[src/rtl/gg_accum_pkg.sv]
// gg_accum_pkg: shared FSM state, widths and counter sizing for the frame accumulator
package gg_accum_pkg;
  typedef enum logic {ACCUM, DONE} state_t;
  localparam int SUM_ACC_W = 17;
  localparam int FRAME_ID_W = 8;
  function automatic int cnt_width(input int frame_len);
    return (frame_len <= 2) ? 1 : $clog2(frame_len);
  endfunction
endpackage

[src/rtl/gg_sat_add.sv]
// gg_sat_add: unsigned saturating adder, ACC_W + IN_W -> ACC_W, o_sat set when clamped
// ports: i_a accumulator, i_b addend, o_sum clamped result, o_sat clamp flag
module gg_sat_add #(
  parameter int ACC_W = 24,
  parameter int IN_W = 16
) (
  input  logic [ACC_W-1:0] i_a,
  input  logic [IN_W-1:0]  i_b,
  output logic [ACC_W-1:0] o_sum,
  output logic             o_sat
);
  logic [ACC_W:0] w_full;
  assign w_full = {1'b0, i_a} + {{(ACC_W + 1 - IN_W){1'b0}}, i_b};
  assign o_sat = w_full[ACC_W];
  assign o_sum = o_sat ? '1 : w_full[ACC_W-1:0];
endmodule

[src/rtl/gg_prod_accum.sv]
// gg_prod_accum: accumulates FRAME_LEN sum/prod samples into a one-deep valid/ready result register
// ports: clk/reset (async, high), clr (sync frame clear), in_valid/in_ready/sum/prod sample input,
//        out_valid/out_ready handshake with out_acc_prod, out_acc_sum, out_sat, out_frame_id
module gg_prod_accum
  import gg_accum_pkg::*;
#(
  parameter int FRAME_LEN = 16,
  parameter int ACC_W = 24
) (
  input  logic                  clk,
  input  logic                  reset,
  input  logic                  clr,
  input  logic                  in_valid,
  output logic                  in_ready,
  input  logic [8:0]            sum,
  input  logic [15:0]           prod,
  output logic                  out_valid,
  input  logic                  out_ready,
  output logic [ACC_W-1:0]      out_acc_prod,
  output logic [SUM_ACC_W-1:0]  out_acc_sum,
  output logic                  out_sat,
  output logic [FRAME_ID_W-1:0] out_frame_id
);
  localparam int CNT_W = cnt_width(FRAME_LEN);
  localparam logic [CNT_W-1:0] LAST = CNT_W'(FRAME_LEN - 1);
  state_t r_state, w_state_nxt;
  logic [ACC_W-1:0] r_acc_prod, w_prod_nxt, w_ld_prod;
  logic [SUM_ACC_W-1:0] r_acc_sum, w_sum_nxt, w_ld_sum;
  logic r_sat, w_prod_sat, w_ld_sat;
  logic [CNT_W-1:0] r_cnt;
  logic [FRAME_ID_W-1:0] r_frame_id;
  logic w_accept, w_last, w_free, w_load, w_done;
  gg_sat_add #(.ACC_W(ACC_W), .IN_W(16)) u_sat_add (
    .i_a  (r_acc_prod),
    .i_b  (prod),
    .o_sum(w_prod_nxt),
    .o_sat(w_prod_sat)
  );
  assign w_done = (r_state == DONE);
  assign in_ready = !w_done;
  assign w_accept = in_valid && in_ready && !clr;
  assign w_last = w_accept && (r_cnt == LAST);
  assign w_free = !out_valid || out_ready;
  assign w_load = !clr && w_free && (w_last || w_done);
  assign w_sum_nxt = r_acc_sum + SUM_ACC_W'(sum);
  // in DONE the accumulator already holds the completed frame; otherwise fold in the last sample
  assign w_ld_prod = w_done ? r_acc_prod : w_prod_nxt;
  assign w_ld_sum = w_done ? r_acc_sum : w_sum_nxt;
  assign w_ld_sat = w_done ? r_sat : (r_sat | w_prod_sat);
  always_comb begin
    w_state_nxt = clr ? ACCUM : w_done ? (w_free ? ACCUM : DONE) : (w_last && !w_free) ? DONE : ACCUM;
  end
  always_ff @(posedge clk or posedge reset) begin
    if (reset) begin
      r_state <= ACCUM;
      r_acc_prod <= '0;
      r_acc_sum <= '0;
      r_sat <= 1'b0;
      r_cnt <= '0;
      r_frame_id <= '0;
      out_valid <= 1'b0;
      out_acc_prod <= '0;
      out_acc_sum <= '0;
      out_sat <= 1'b0;
      out_frame_id <= '0;
    end else begin
      r_state <= w_state_nxt;
      if (clr || w_load) begin
        r_acc_prod <= '0;
        r_acc_sum <= '0;
        r_sat <= 1'b0;
        r_cnt <= '0;
      end else if (w_accept) begin
        r_acc_prod <= w_prod_nxt;
        r_acc_sum <= w_sum_nxt;
        r_sat <= r_sat | w_prod_sat;
        r_cnt <= w_last ? '0 : r_cnt + 1'b1;
      end
      if (w_load) begin
        out_valid <= 1'b1;
        out_acc_prod <= w_ld_prod;
        out_acc_sum <= w_ld_sum;
        out_sat <= w_ld_sat;
        out_frame_id <= r_frame_id;
        r_frame_id <= r_frame_id + 1'b1;
      end else if (out_valid && out_ready) begin
        out_valid <= 1'b0;
      end
    end
  end
endmodule

[config.mk]
export PLATFORM = ihp-sg13g2
export DESIGN_NAME = gg_prod_accum
export DESIGN_NICKNAME = d
export VERILOG_FILES = /design/src/rtl/gg_accum_pkg.sv /design/src/rtl/gg_sat_add.sv /design/src/rtl/gg_prod_accum.sv
export SDC_FILE = /design/constraint.sdc
export NUM_CORES = 1
export LEC_CHECK = 0
export BUFFER_PORTS_ARGS = -buffer_cell sg13g2_buf_2
export CAP_MARGIN = 20
export CORE_MARGIN = 24
export CORE_UTILIZATION = 59
export DETAILED_ROUTE_END_ITERATION = 8
export PLACE_DENSITY = 0.82
export SLEW_MARGIN = 20
export SYNTH_ARGS = -nofsm -noshare
export SYNTH_HDL_FRONTEND = slang
export SYNTH_SLANG_ARGS = --single-unit
[constraint.sdc]
create_clock -name clk -period 3.3 [get_ports clk]
set_input_delay 0.66 -clock clk [delete_from_list [all_inputs] [get_ports clk]]
set_output_delay 0.66 -clock clk [all_outputs]
set_load 0.01 [all_outputs]
==> results of run 1 <==
[worst max-delay path, cell delays in order]
cell	delay [ns]
buf_2	0.08
nor2_1	0.14
o21ai_1	0.12
a221oi_1	0.43
a221oi_1	0.23
a21o_1	0.24
and3_1	0.22
nor2_2	0.14
buf_1	0.24
a221oi_1	0.15
a21o_1	0.13
[path summary, 6_finish.rpt]
path / endpoint / depth (start not counted)
max: out_acc_prod[4]$_DFFE_PP0P_ / 11
min: out_acc_sum[16]$_DFFE_PP0P_ / 2
max reg2reg: out_acc_prod[4]$_DFFE_PP0P_ / 10
min reg2reg: out_acc_sum[16]$_DFFE_PP0P_ / 2
max in group asynchronous: out_acc_sum[2]$_DFFE_PP0P_ / 5
min in group asynchronous: out_acc_prod[22]$_DFFE_PP0P_ / 2
[Yosys cell counts, types with 9 or more instances]
library cell | count | area (um^2)
nand2_1 | 74 | 537.1
xor2_1 | 18 | 261.3
nor4_1 | 11 | 119.8
nor3_1 | 25 | 226.8
buf_4 | 15 | 217.7
nand4_1 | 9 | 97.98
a21o_1 | 33 | 419.1
nor3_2 | 12 | 196.0
mux2_1 | 12 | 217.7
buf_1 | 30 | 217.7
and2_1 | 17 | 154.2
nor2_1 | 73 | 529.8
dfrbpq_1 | 106 | 5193
nor2_2 | 9 | 97.98
a221oi_1 | 44 | 638.7
o21ai_1 | 60 | 544.3
a21oi_1 | 30 | 272.2
inv_1 | 33 | 179.6
xnor2_1 | 49 | 711.2
nand3_1 | 13 | 117.9
[layer usage]
layer	vias to the layer above	routed length, um	track usage, %
Metal1	2834	-	-
Metal2	2678	12680	23.58
Metal3	215	9818	12.84
Metal4	0	1014	0
Metal5	-	0	0
[placed cells by master, fill, tap and decap left out, types with 16 or more instances in the layout]
cell / instances
a21o_1: 33
a21oi_1: 30
a221oi_1: 44
and2_1: 17
buf_1: 61
buf_16: 16
buf_2: 81
dfrbpq_1: 106
inv_1: 39
nand2_1: 74
nor2_1: 73
nor3_1: 25
o21ai_1: 60
xnor2_1: 49
xor2_1: 18
[cell type report]
cell class,instances,share of cell area [%]
clock buffer,17,5.782
clock inverter,6,0.2520
inverter,34,1.470
multi-input combinational,531,43.34
sequential,106,40.07
timing repair buffer,142,9.086
[stage by stage]
stage               utilization (%)  worst slack (ns)
floorplan                         -            0.6103
global placement              63.85            0.5823
detailed placement            63.85            0.4822
CTS                           67.95            0.7585
global route                  67.95            0.5506
finish                        67.95            0.6962
[registers in the layout (all words and copies together) (netlist names)]
register and cells:
r_cnt 4, r_acc_prod 24, r_frame_id 8, out_acc_prod 24
r_acc_sum 17, out_sat 1, out_acc_sum 17, out_valid 1
out_frame_id 8, r_sat 1, r_state 1
[cells by family after synthesis]
family	share of synthesized area [%]
AOI/OAI and AO/OA	16.94
xor gates and xnor gates	8.340
buffers and inverters	7.298
DFF	44.53
muxes	1.867
and+or+nand+nor	21.02
[power by group through the flow]
stage	combinational (uW)	clock (uW)	sequential, uW
final	335	1100	1840
after global routing	371	1160	1850
after CTS	332	1120	1840
after detailed placement	328	0	1860
after global placement	313	0	1850
after floorplan	273	0	1850
==> summary.md, run 1 <==
| Metric | Value |
|---|---|
| Status | finished, violations left |
| Failing checks | max-fanout violations |
| Final setup fails | 0 |
| Worst slew margin | 80.11% |
| Final Hold Vio Count | 0 |
| Initial DRT Pass Iterations | 5 |
| Routed Wire Length | 23.51 mm |
| Area of the multi-input gates | 0.005617 mm^2 |
| Setup TNS | 0 ns |
| Vias in the first global route | 5673 |
| Antenna diode count | 0 |
| Pwr Density | 253.2 mW/mm^2 |
| Slew @ Worst Pin | 0.4987 ns |
| IO Port Bufs | 81 |
| Pint | 2663 uW |
| Post-DR wirelength/cell | 28.13 um |
| Predominant post-synthesis flop cell | dfrbpq_1 |
| Syn Area/Cell | 16.02 um^2 |
| Tapcells | 0 |
| Die ar. | 0.03556 mm^2 |
| Clock Latency Late Sink | 0.30 ns |
| Post-synthesis cell count | 728 |
| Initial core utilization | 61.14% |
| Clk pwr share | 33.7% |
| Dpl hpwl | 18.09 mm |
| Cts repair resizes | 0 |
| DRT iter0 DRCs | 336 |
| Total grt overflow | 0 |
| Tmin final | 2.604 ns |
| Layout Area Growth over Synthesis | 11.14% |
| Combinational Power Share | 10.2% |
| IO Pins | 82 |
| Routability cong. | 0.5184 |
| Synth Register Bits | 106 |
| Arrival time worst endpoint | 2.78 ns |
| Setup crit start kind | primary input |
| Setup crit start | prod[4] |
| CTS root buf | buf_8 |
| Placed cell count | 813 |
| Slew Limit Fails | 0 |
| Period utilization | 78.90% |
| Die Y | 188.6 um |
| Setup crit end kind | flip-flop |
| Clock Sinks | 106 |
| Nets | 862 |
| RSZ-0062 raised after global routing | no |
| Filler instances | 917 |
| Share of layout cells above drive strength 1 | 14.95% |
| Post CTS Setup Buffer Count | 0 |
| Max-fanout violation count | 1 |
| Initial antenna violation count | 0 |
| Critical Path RT | 3.48 ns |
| Worst-path fanout max | 8 |
| Worst hold margin | 0.2808 ns |
| R2R Path Start | r_acc_prod[4]$_DFFE_PP0P_ |
| Reg power frac | 56.1% |
| Syn. warnings | 1 |
| Global Route Usage Sum | 8.799% |
| Sw frac | 18.84% |
| Post-CTS Hold Buffers | 0 |
| Flop2flop setup slack | 0.92 ns |
| CTS tree | built |
| Seq/Total Area, Yosys | 44.53% |
| CTS Buffer Depth | 2 |
| TritonCTS Buffers | 17 |
| First-pass GRT wire length | 37.31 mm |
| Net Sw Power | 618.2 uW |
| Register area | 0.005193 mm^2 |
| Maximum operating frequency | 384.1 MHz |
| Net count after synthesis | 758 |
| Max_cap viols | 0 |
| Rows | 36 |
| Non-filler cells, final | 836 |
| H-tree depth | 4 |
| Peak VDD IR | 2343 uV |
| Fin area | 0.01296 mm^2 |
| Via/cell ratio | 6.850 |
| Residual DRC | 0 |
| Leakage | 0.4596 uW |
| Overall Power | 3282 uW |
| Hold WC Path Type | flip-flop to flip-flop |
| Worst Skew | 0.006650 ns |
| Vias after detailed routing | 5727 |
| Core area | 0.01907 mm^2 |
| Area of the mapped netlist | 0.01166 mm^2 |
| Hold Startpoint | out_acc_sum[16]$_DFFE_PP0P_ |
| Yosys cell types | 36 |
| Post-DRT Antenna Nets | 0 |
| Clock transition at the registers of the reported paths | 0.03 ns |
| Largest net degree at the start of global routing | 17 |
| Placed instance area | 0.01218 mm^2 |
| Die W | 188.6 um |
| CP Class | primary input to flip-flop |
Note: power is estimated with default switching activity, not from simulation.
==> inputs of run 2 (changes only) <==
clock period = 2.5 ns   (was 3.3 ns; I/O delays follow)
==> summary.md, run 2 (synthesis gave the netlist of run 1 again) <==
| Metric | Value |
|---|---|
| Filler instances | 881 |
| Initial DRT Pass Iterations | 5 |
| Arrival time worst endpoint | 2.31 ns |
| Dpl hpwl | 17.87 mm |
| Final Hold Vio Count | 0 |
| Setup TNS | 0 ns |
| CTS root buf | buf_8 |
| Commonest cells after routing, fill and taps aside | 106 x dfrbpq_1, 84 x buf_2, 74 x nand2_1 |
| H-tree depth | 4 |
| DR WL Metal4 | 1.297 mm |
| Max-fanout violation count | 1 |
| Layout Area Growth over Synthesis | 11.76% |
| Clock transition at the registers of the reported paths | 0.03 ns |
| Vias in the first global route | 5685 |
| Largest regs | out_acc_prod: 24 flops, r_acc_prod: 24 flops |
| Placed instance area | 0.01225 mm^2 |
| Cts repair resizes | 0 |
| First-pass GRT wire length | 36.67 mm |
| Area of the multi-input gates | 0.005617 mm^2 |
| Initial core utilization | 61.14% |
| CP peak stage delay | 0.33 ns |
| DRT Metal2 WL | 11.77 mm |
| Core Util, Final | 68.33% |
| Post-DRT Antenna Nets | 0 |
| Post CTS Setup Buffer Count | 0 |
| Post-CTS Hold Buffers | 0 |
| Place WS | 0.1116 ns |
| Placed cell count | 821 |
| Nets | 870 |
| Initial antenna violation count | 0 |
| Final setup fails | 0 |
| Largest net degree at the start of global routing | 17 |
| CTS tree | built |
| Period utilization | 85.21% |
| Hold WC Path Type | flip-flop to flip-flop |
| Critical Path RT | 2.68 ns |
| Worst Skew | 0.009840 ns |
| Setup crit end kind | flip-flop |
| Fin area | 0.01303 mm^2 |
| Clock Sinks | 106 |
| Crit path buf inv count | 3 |
| Clock Latency Late Sink | 0.30 ns |
| Most common cell after layout, fill and taps aside | dfrbpq_1 |
| Global Route Usage Sum | 8.628% |
| Worst slew margin | 83.63% |
| Metal3 usage | 13.01% |
| Slew Limit Fails | 0 |
| Final WS setup | 0.3698 ns |
| Worst-path fanout max | 8 |
| Status | finished, violations left |
| Non-filler cells, final | 844 |
| TritonCTS Buffers | 17 |
| Peak VDD IR | 9127 uV |
| Register area | 0.005193 mm^2 |
| Via/cell ratio | 6.793 |
| Routed Wire Length | 22.79 mm |
| GR Layer Usage Metal2 | 22.32% |
| Die W | 188.6 um |
| IO Pins | 82 |
| Cell family with most CP delay | simple AND/OR/NAND/NOR gates |
| Tapcells | 0 |
| Antenna diode count | 0 |
| CTS Buffer Depth | 2 |
| IO Port Bufs | 81 |
| Residual DRC | 0 |
| Maximum operating frequency | 469.4 MHz |
| Slew @ Worst Pin | 0.4104 ns |
| CP Class | primary input to flip-flop |
| Metal4 GRT Util | 0.2482% |
| GRT Max-Usage Layer | Metal2 |
| Die Y | 188.6 um |
| Total grt overflow | 0 |
| Failing checks | max-fanout violations |
| Worst-path cell chain | buf_2 > a22oi_1 > nor4_1 > nor3_2 > a21o_2 > a221oi_1 > nor4_2 > buf_1 > buf_1 > nor3_2 > xnor2_1 > nor2_1 |
| Post-DR wirelength/cell | 27.00 um |
| RSZ-0062 raised after global routing | no |
| Share of layout cells above drive strength 1 | 15.40% |
| Leakage | 0.4606 uW |
| Rows | 36 |
| Die ar. | 0.03556 mm^2 |
| Vias after detailed routing | 5733 |
| Routability cong. | 0.5196 |
| Slowest CP cell | nor4_1 |
| Setup crit start kind | primary input |
| DRT iter0 DRCs | 519 |
| Tmin final | 2.130 ns |
| WL Metal3 | 9.722 mm |
| Core area | 0.01907 mm^2 |
| Max_cap viols | 0 |
| Pwr Density | 331.7 mW/mm^2 |
[run 2: layout make-up]
cell class | count | area share, %
flip-flops and latches | 106 | 39.84
clock buffers | 17 | 5.750
clock inverters | 6 | 0.2506
multi-input cells | 531 | 43.10
inverters | 34 | 1.476
repair buffers | 150 | 9.578
[run 2: stage by stage]
stage,power (uW),hold slack (ns)
final,4324,0.2816
after CTS,4342,0.2839
after global placement,2863,0.2706
after detailed placement,2887,0.2744
after global routing,4459,0.3045
after floorplan,2790,0.2599
[run 2: per-layer routing]
layer   up-vias  part of all wire [%]
Metal1     2856                     -
Metal2     2613                    52
Metal3      260                    43
Metal4        4                   5.7
Metal5        -                 0.022
[run 2: path summary, 6_finish.rpt]
| path | startpoint | endpoint | slack, ns | cells past startpoint |
|---|---|---|---|---|
| setup / recovery | sum[1] | r_acc_sum[15]$_DFFE_PP0P_ | 0.37 | 12 |
| hold / removal | r_frame_id[4]$_DFFE_PP0P_ | r_frame_id[4]$_DFFE_PP0P_ | 0.28 | 1 |
| setup reg to reg | r_acc_sum[1]$_DFFE_PP0P_ | r_acc_sum[15]$_DFFE_PP0P_ | 0.39 | 11 |
| hold reg to reg | r_frame_id[4]$_DFFE_PP0P_ | r_frame_id[4]$_DFFE_PP0P_ | 0.28 | 1 |
| max in group asynchronous | reset | r_acc_prod[16]$_DFFE_PP0P_ | 1.36 | 5 |
| min in group asynchronous | reset | r_acc_sum[15]$_DFFE_PP0P_ | 0.48 | 2 |
[run 2: power breakdown]
part | internal, uW | switching, uW
Combinational | 179 | 268
Sequential | 2380 | 53.4
Clock | 964 | 482
Total | 3520 | 803
==> inputs of run 3 (changes only) <==
CORE_UTILIZATION = 55   (was 59)
PLACE_DENSITY = 0.77   (was 0.82)
==> summary.md, run 3 (synthesis gave the netlist of run 1 again) <==
| Metric | Value |
|---|---|
| Status | finished, violations left |
| Failing checks | max-fanout violations |
| Max-fanout violation count | 1 |
| Global Route Usage Sum | 8.142% |
| Vias after detailed routing | 5664 |
| Pwr Density | 332.5 mW/mm^2 |
| Net Sw Power | 810.4 uW |
| Die Y | 193.6 um |
| Non-filler cells, final | 843 |
| Largest regs | out_acc_prod: 24 flops, r_acc_prod: 24 flops |
| CTS Buffer Depth | 2 |
| Placed cell count | 820 |
| Largest net degree at the start of global routing | 17 |
| Worst-path fanout max | 6 |
| H-tree depth | 4 |
| Metal3 usage | 12.64% |
| GR Layer Usage Metal2 | 20.79% |
| Initial core utilization | 57.33% |
| Cts repair resizes | 0 |
| WL Metal3 | 10.02 mm |
| Pint | 3518 uW |
| Core area | 0.02034 mm^2 |
| CTS root buf | buf_8 |
| Leakage | 0.5326 uW |
| Clk pwr share | 33.6% |
| Vias in the first global route | 5566 |
| Combinational Power Share | 10.3% |
| DRT iter0 DRCs | 418 |
| Slew @ Worst Pin | 0.4075 ns |
| Setup crit end kind | flip-flop |
| Worst-path cell chain | buf_2 > a22oi_1 > nor4_1 > nor3_2 > a21o_2 > a221oi_1 > nor4_2 > buf_1 > nor3_1 > xnor2_1 > o21ai_1 |
| DRT Metal2 WL | 11.83 mm |
| Die ar. | 0.03748 mm^2 |
| IO Pins | 82 |
| RSZ-0062 raised after global routing | no |
| Routed Wire Length | 22.70 mm |
| Final Hold Vio Count | 0 |
| Clock Sinks | 106 |
| Routability cong. | 0.5153 |
| Peak VDD IR | 3431 uV |
| Post-CTS Hold Buffers | 0 |
| Via/cell ratio | 6.719 |
| Post-DRT Antenna Nets | 0 |
| GRT Max-Usage Layer | Metal2 |
| DR WL Metal4 | 851 um |
| Nets | 869 |
| Commonest cells after routing, fill and taps aside | 106 x dfrbpq_1, 84 x buf_2, 74 x nand2_1 |
| Tmin final | 2.076 ns |
| Metal4 GRT Util | 0.03599% |
| Cell family with most CP delay | simple AND/OR/NAND/NOR gates |
| Residual DRC | 0 |
| Layout Area Growth over Synthesis | 11.64% |
| TritonCTS Buffers | 17 |
| Slew Limit Fails | 0 |
| Slowest CP cell | nor4_1 |
| Maximum operating frequency | 481.8 MHz |
| Max_cap viols | 0 |
| Total grt overflow | 0 |
| Post-DR wirelength/cell | 26.93 um |
| Worst slew margin | 83.75% |
| Initial DRT Pass Iterations | 4 |
| Dpl hpwl | 17.67 mm |
| Post CTS Setup Buffer Count | 0 |
| Worst Skew | 0.01156 ns |
| Crit path buf inv count | 2 |
| Period utilization | 83.02% |
| First-pass GRT wire length | 35.81 mm |
| Rows | 37 |
| Setup crit start kind | primary input |
| Antenna diode count | 0 |
| Clock transition at the registers of the reported paths | 0.03 ns |
| CP Class | primary input to flip-flop |
| Reg power frac | 56.1% |
| Filler instances | 1026 |
| Most common cell after layout, fill and taps aside | dfrbpq_1 |
| Initial antenna violation count | 0 |
| Setup TNS | 0 ns |
| CTS tree | built |
| Hold WC Path Type | flip-flop to flip-flop |
| Share of layout cells above drive strength 1 | 15.30% |
| Critical Path RT | 2.68 ns |
| Die W | 193.6 um |
| CP peak stage delay | 0.32 ns |
| Sw frac | 18.72% |
| IO Port Bufs | 81 |
| Tapcells | 0 |
| Final setup fails | 0 |
| Arrival time worst endpoint | 2.25 ns |
| Clock Latency Late Sink | 0.30 ns |
==> run 3: path summary, 6_finish.rpt <==
kind / start / endpoint / slack [ns] / cells after the start
max: sum[1] / out_acc_sum[15]$_DFFE_PP0P_ / 0.42 / 11
min: r_frame_id[7]$_DFFE_PP0P_ / r_frame_id[7]$_DFFE_PP0P_ / 0.28 / 1
max reg2reg: r_acc_sum[1]$_DFFE_PP0P_ / out_acc_sum[15]$_DFFE_PP0P_ / 0.44 / 10
max in group asynchronous: reset / out_acc_prod[5]$_DFFE_PP0P_ / 1.49 / 4
min in group asynchronous: reset / out_acc_sum[15]$_DFFE_PP0P_ / 0.45 / 2
min reg2reg: r_frame_id[7]$_DFFE_PP0P_ / r_frame_id[7]$_DFFE_PP0P_ / 0.28 / 1
==> run 3: metal layers <==
layer   share of wire (%)  vias up
Metal2                 52     2625
Metal3                 44      190
Metal1                  -     2845
Metal5              0.013        -
Metal4                3.7        4
==> run 3: layout make-up <==
cell class,count,area (um^2),share of cell area [%]
Multi-Input combinational cell,531,5617,43.15
Inverter,34,192.3,1.477
Clock buffer,17,749.3,5.756
Sequential cell,106,5193,39.89
Clock inverter,6,32.66,0.2509
Timing Repair Buffer,149,1234,9.477
==> run 3: per-stage QoR <==
stage	total power [uW]	util, %	hold WS (ns)	instance area, um^2	setup WS, ns
after floorplan	2790	-	0.2599	11660	0.4248
after global placement	2863	60.16	0.2705	12240	0.2199
after detailed placement	2885	60.16	0.2741	12240	0.1475
after CTS	4345	64.00	0.2830	13020	0.4600
after global routing	4458	64.00	0.2900	13020	0.2693
final	4329	64.00	0.2806	13020	0.4245
==> run 3: power groups by stage <==
stage / Sequential (uW) / Combinational, uW / Clock [uW]
5_1_grt: 2440 / 493 / 1530
3_5_place_dp: 2450 / 437 / 0
2_1_floorplan: 2430 / 361 / 0
4_1_cts: 2430 / 442 / 1480
6_report: 2430 / 445 / 1450
3_3_place_gp: 2450 / 418 / 0
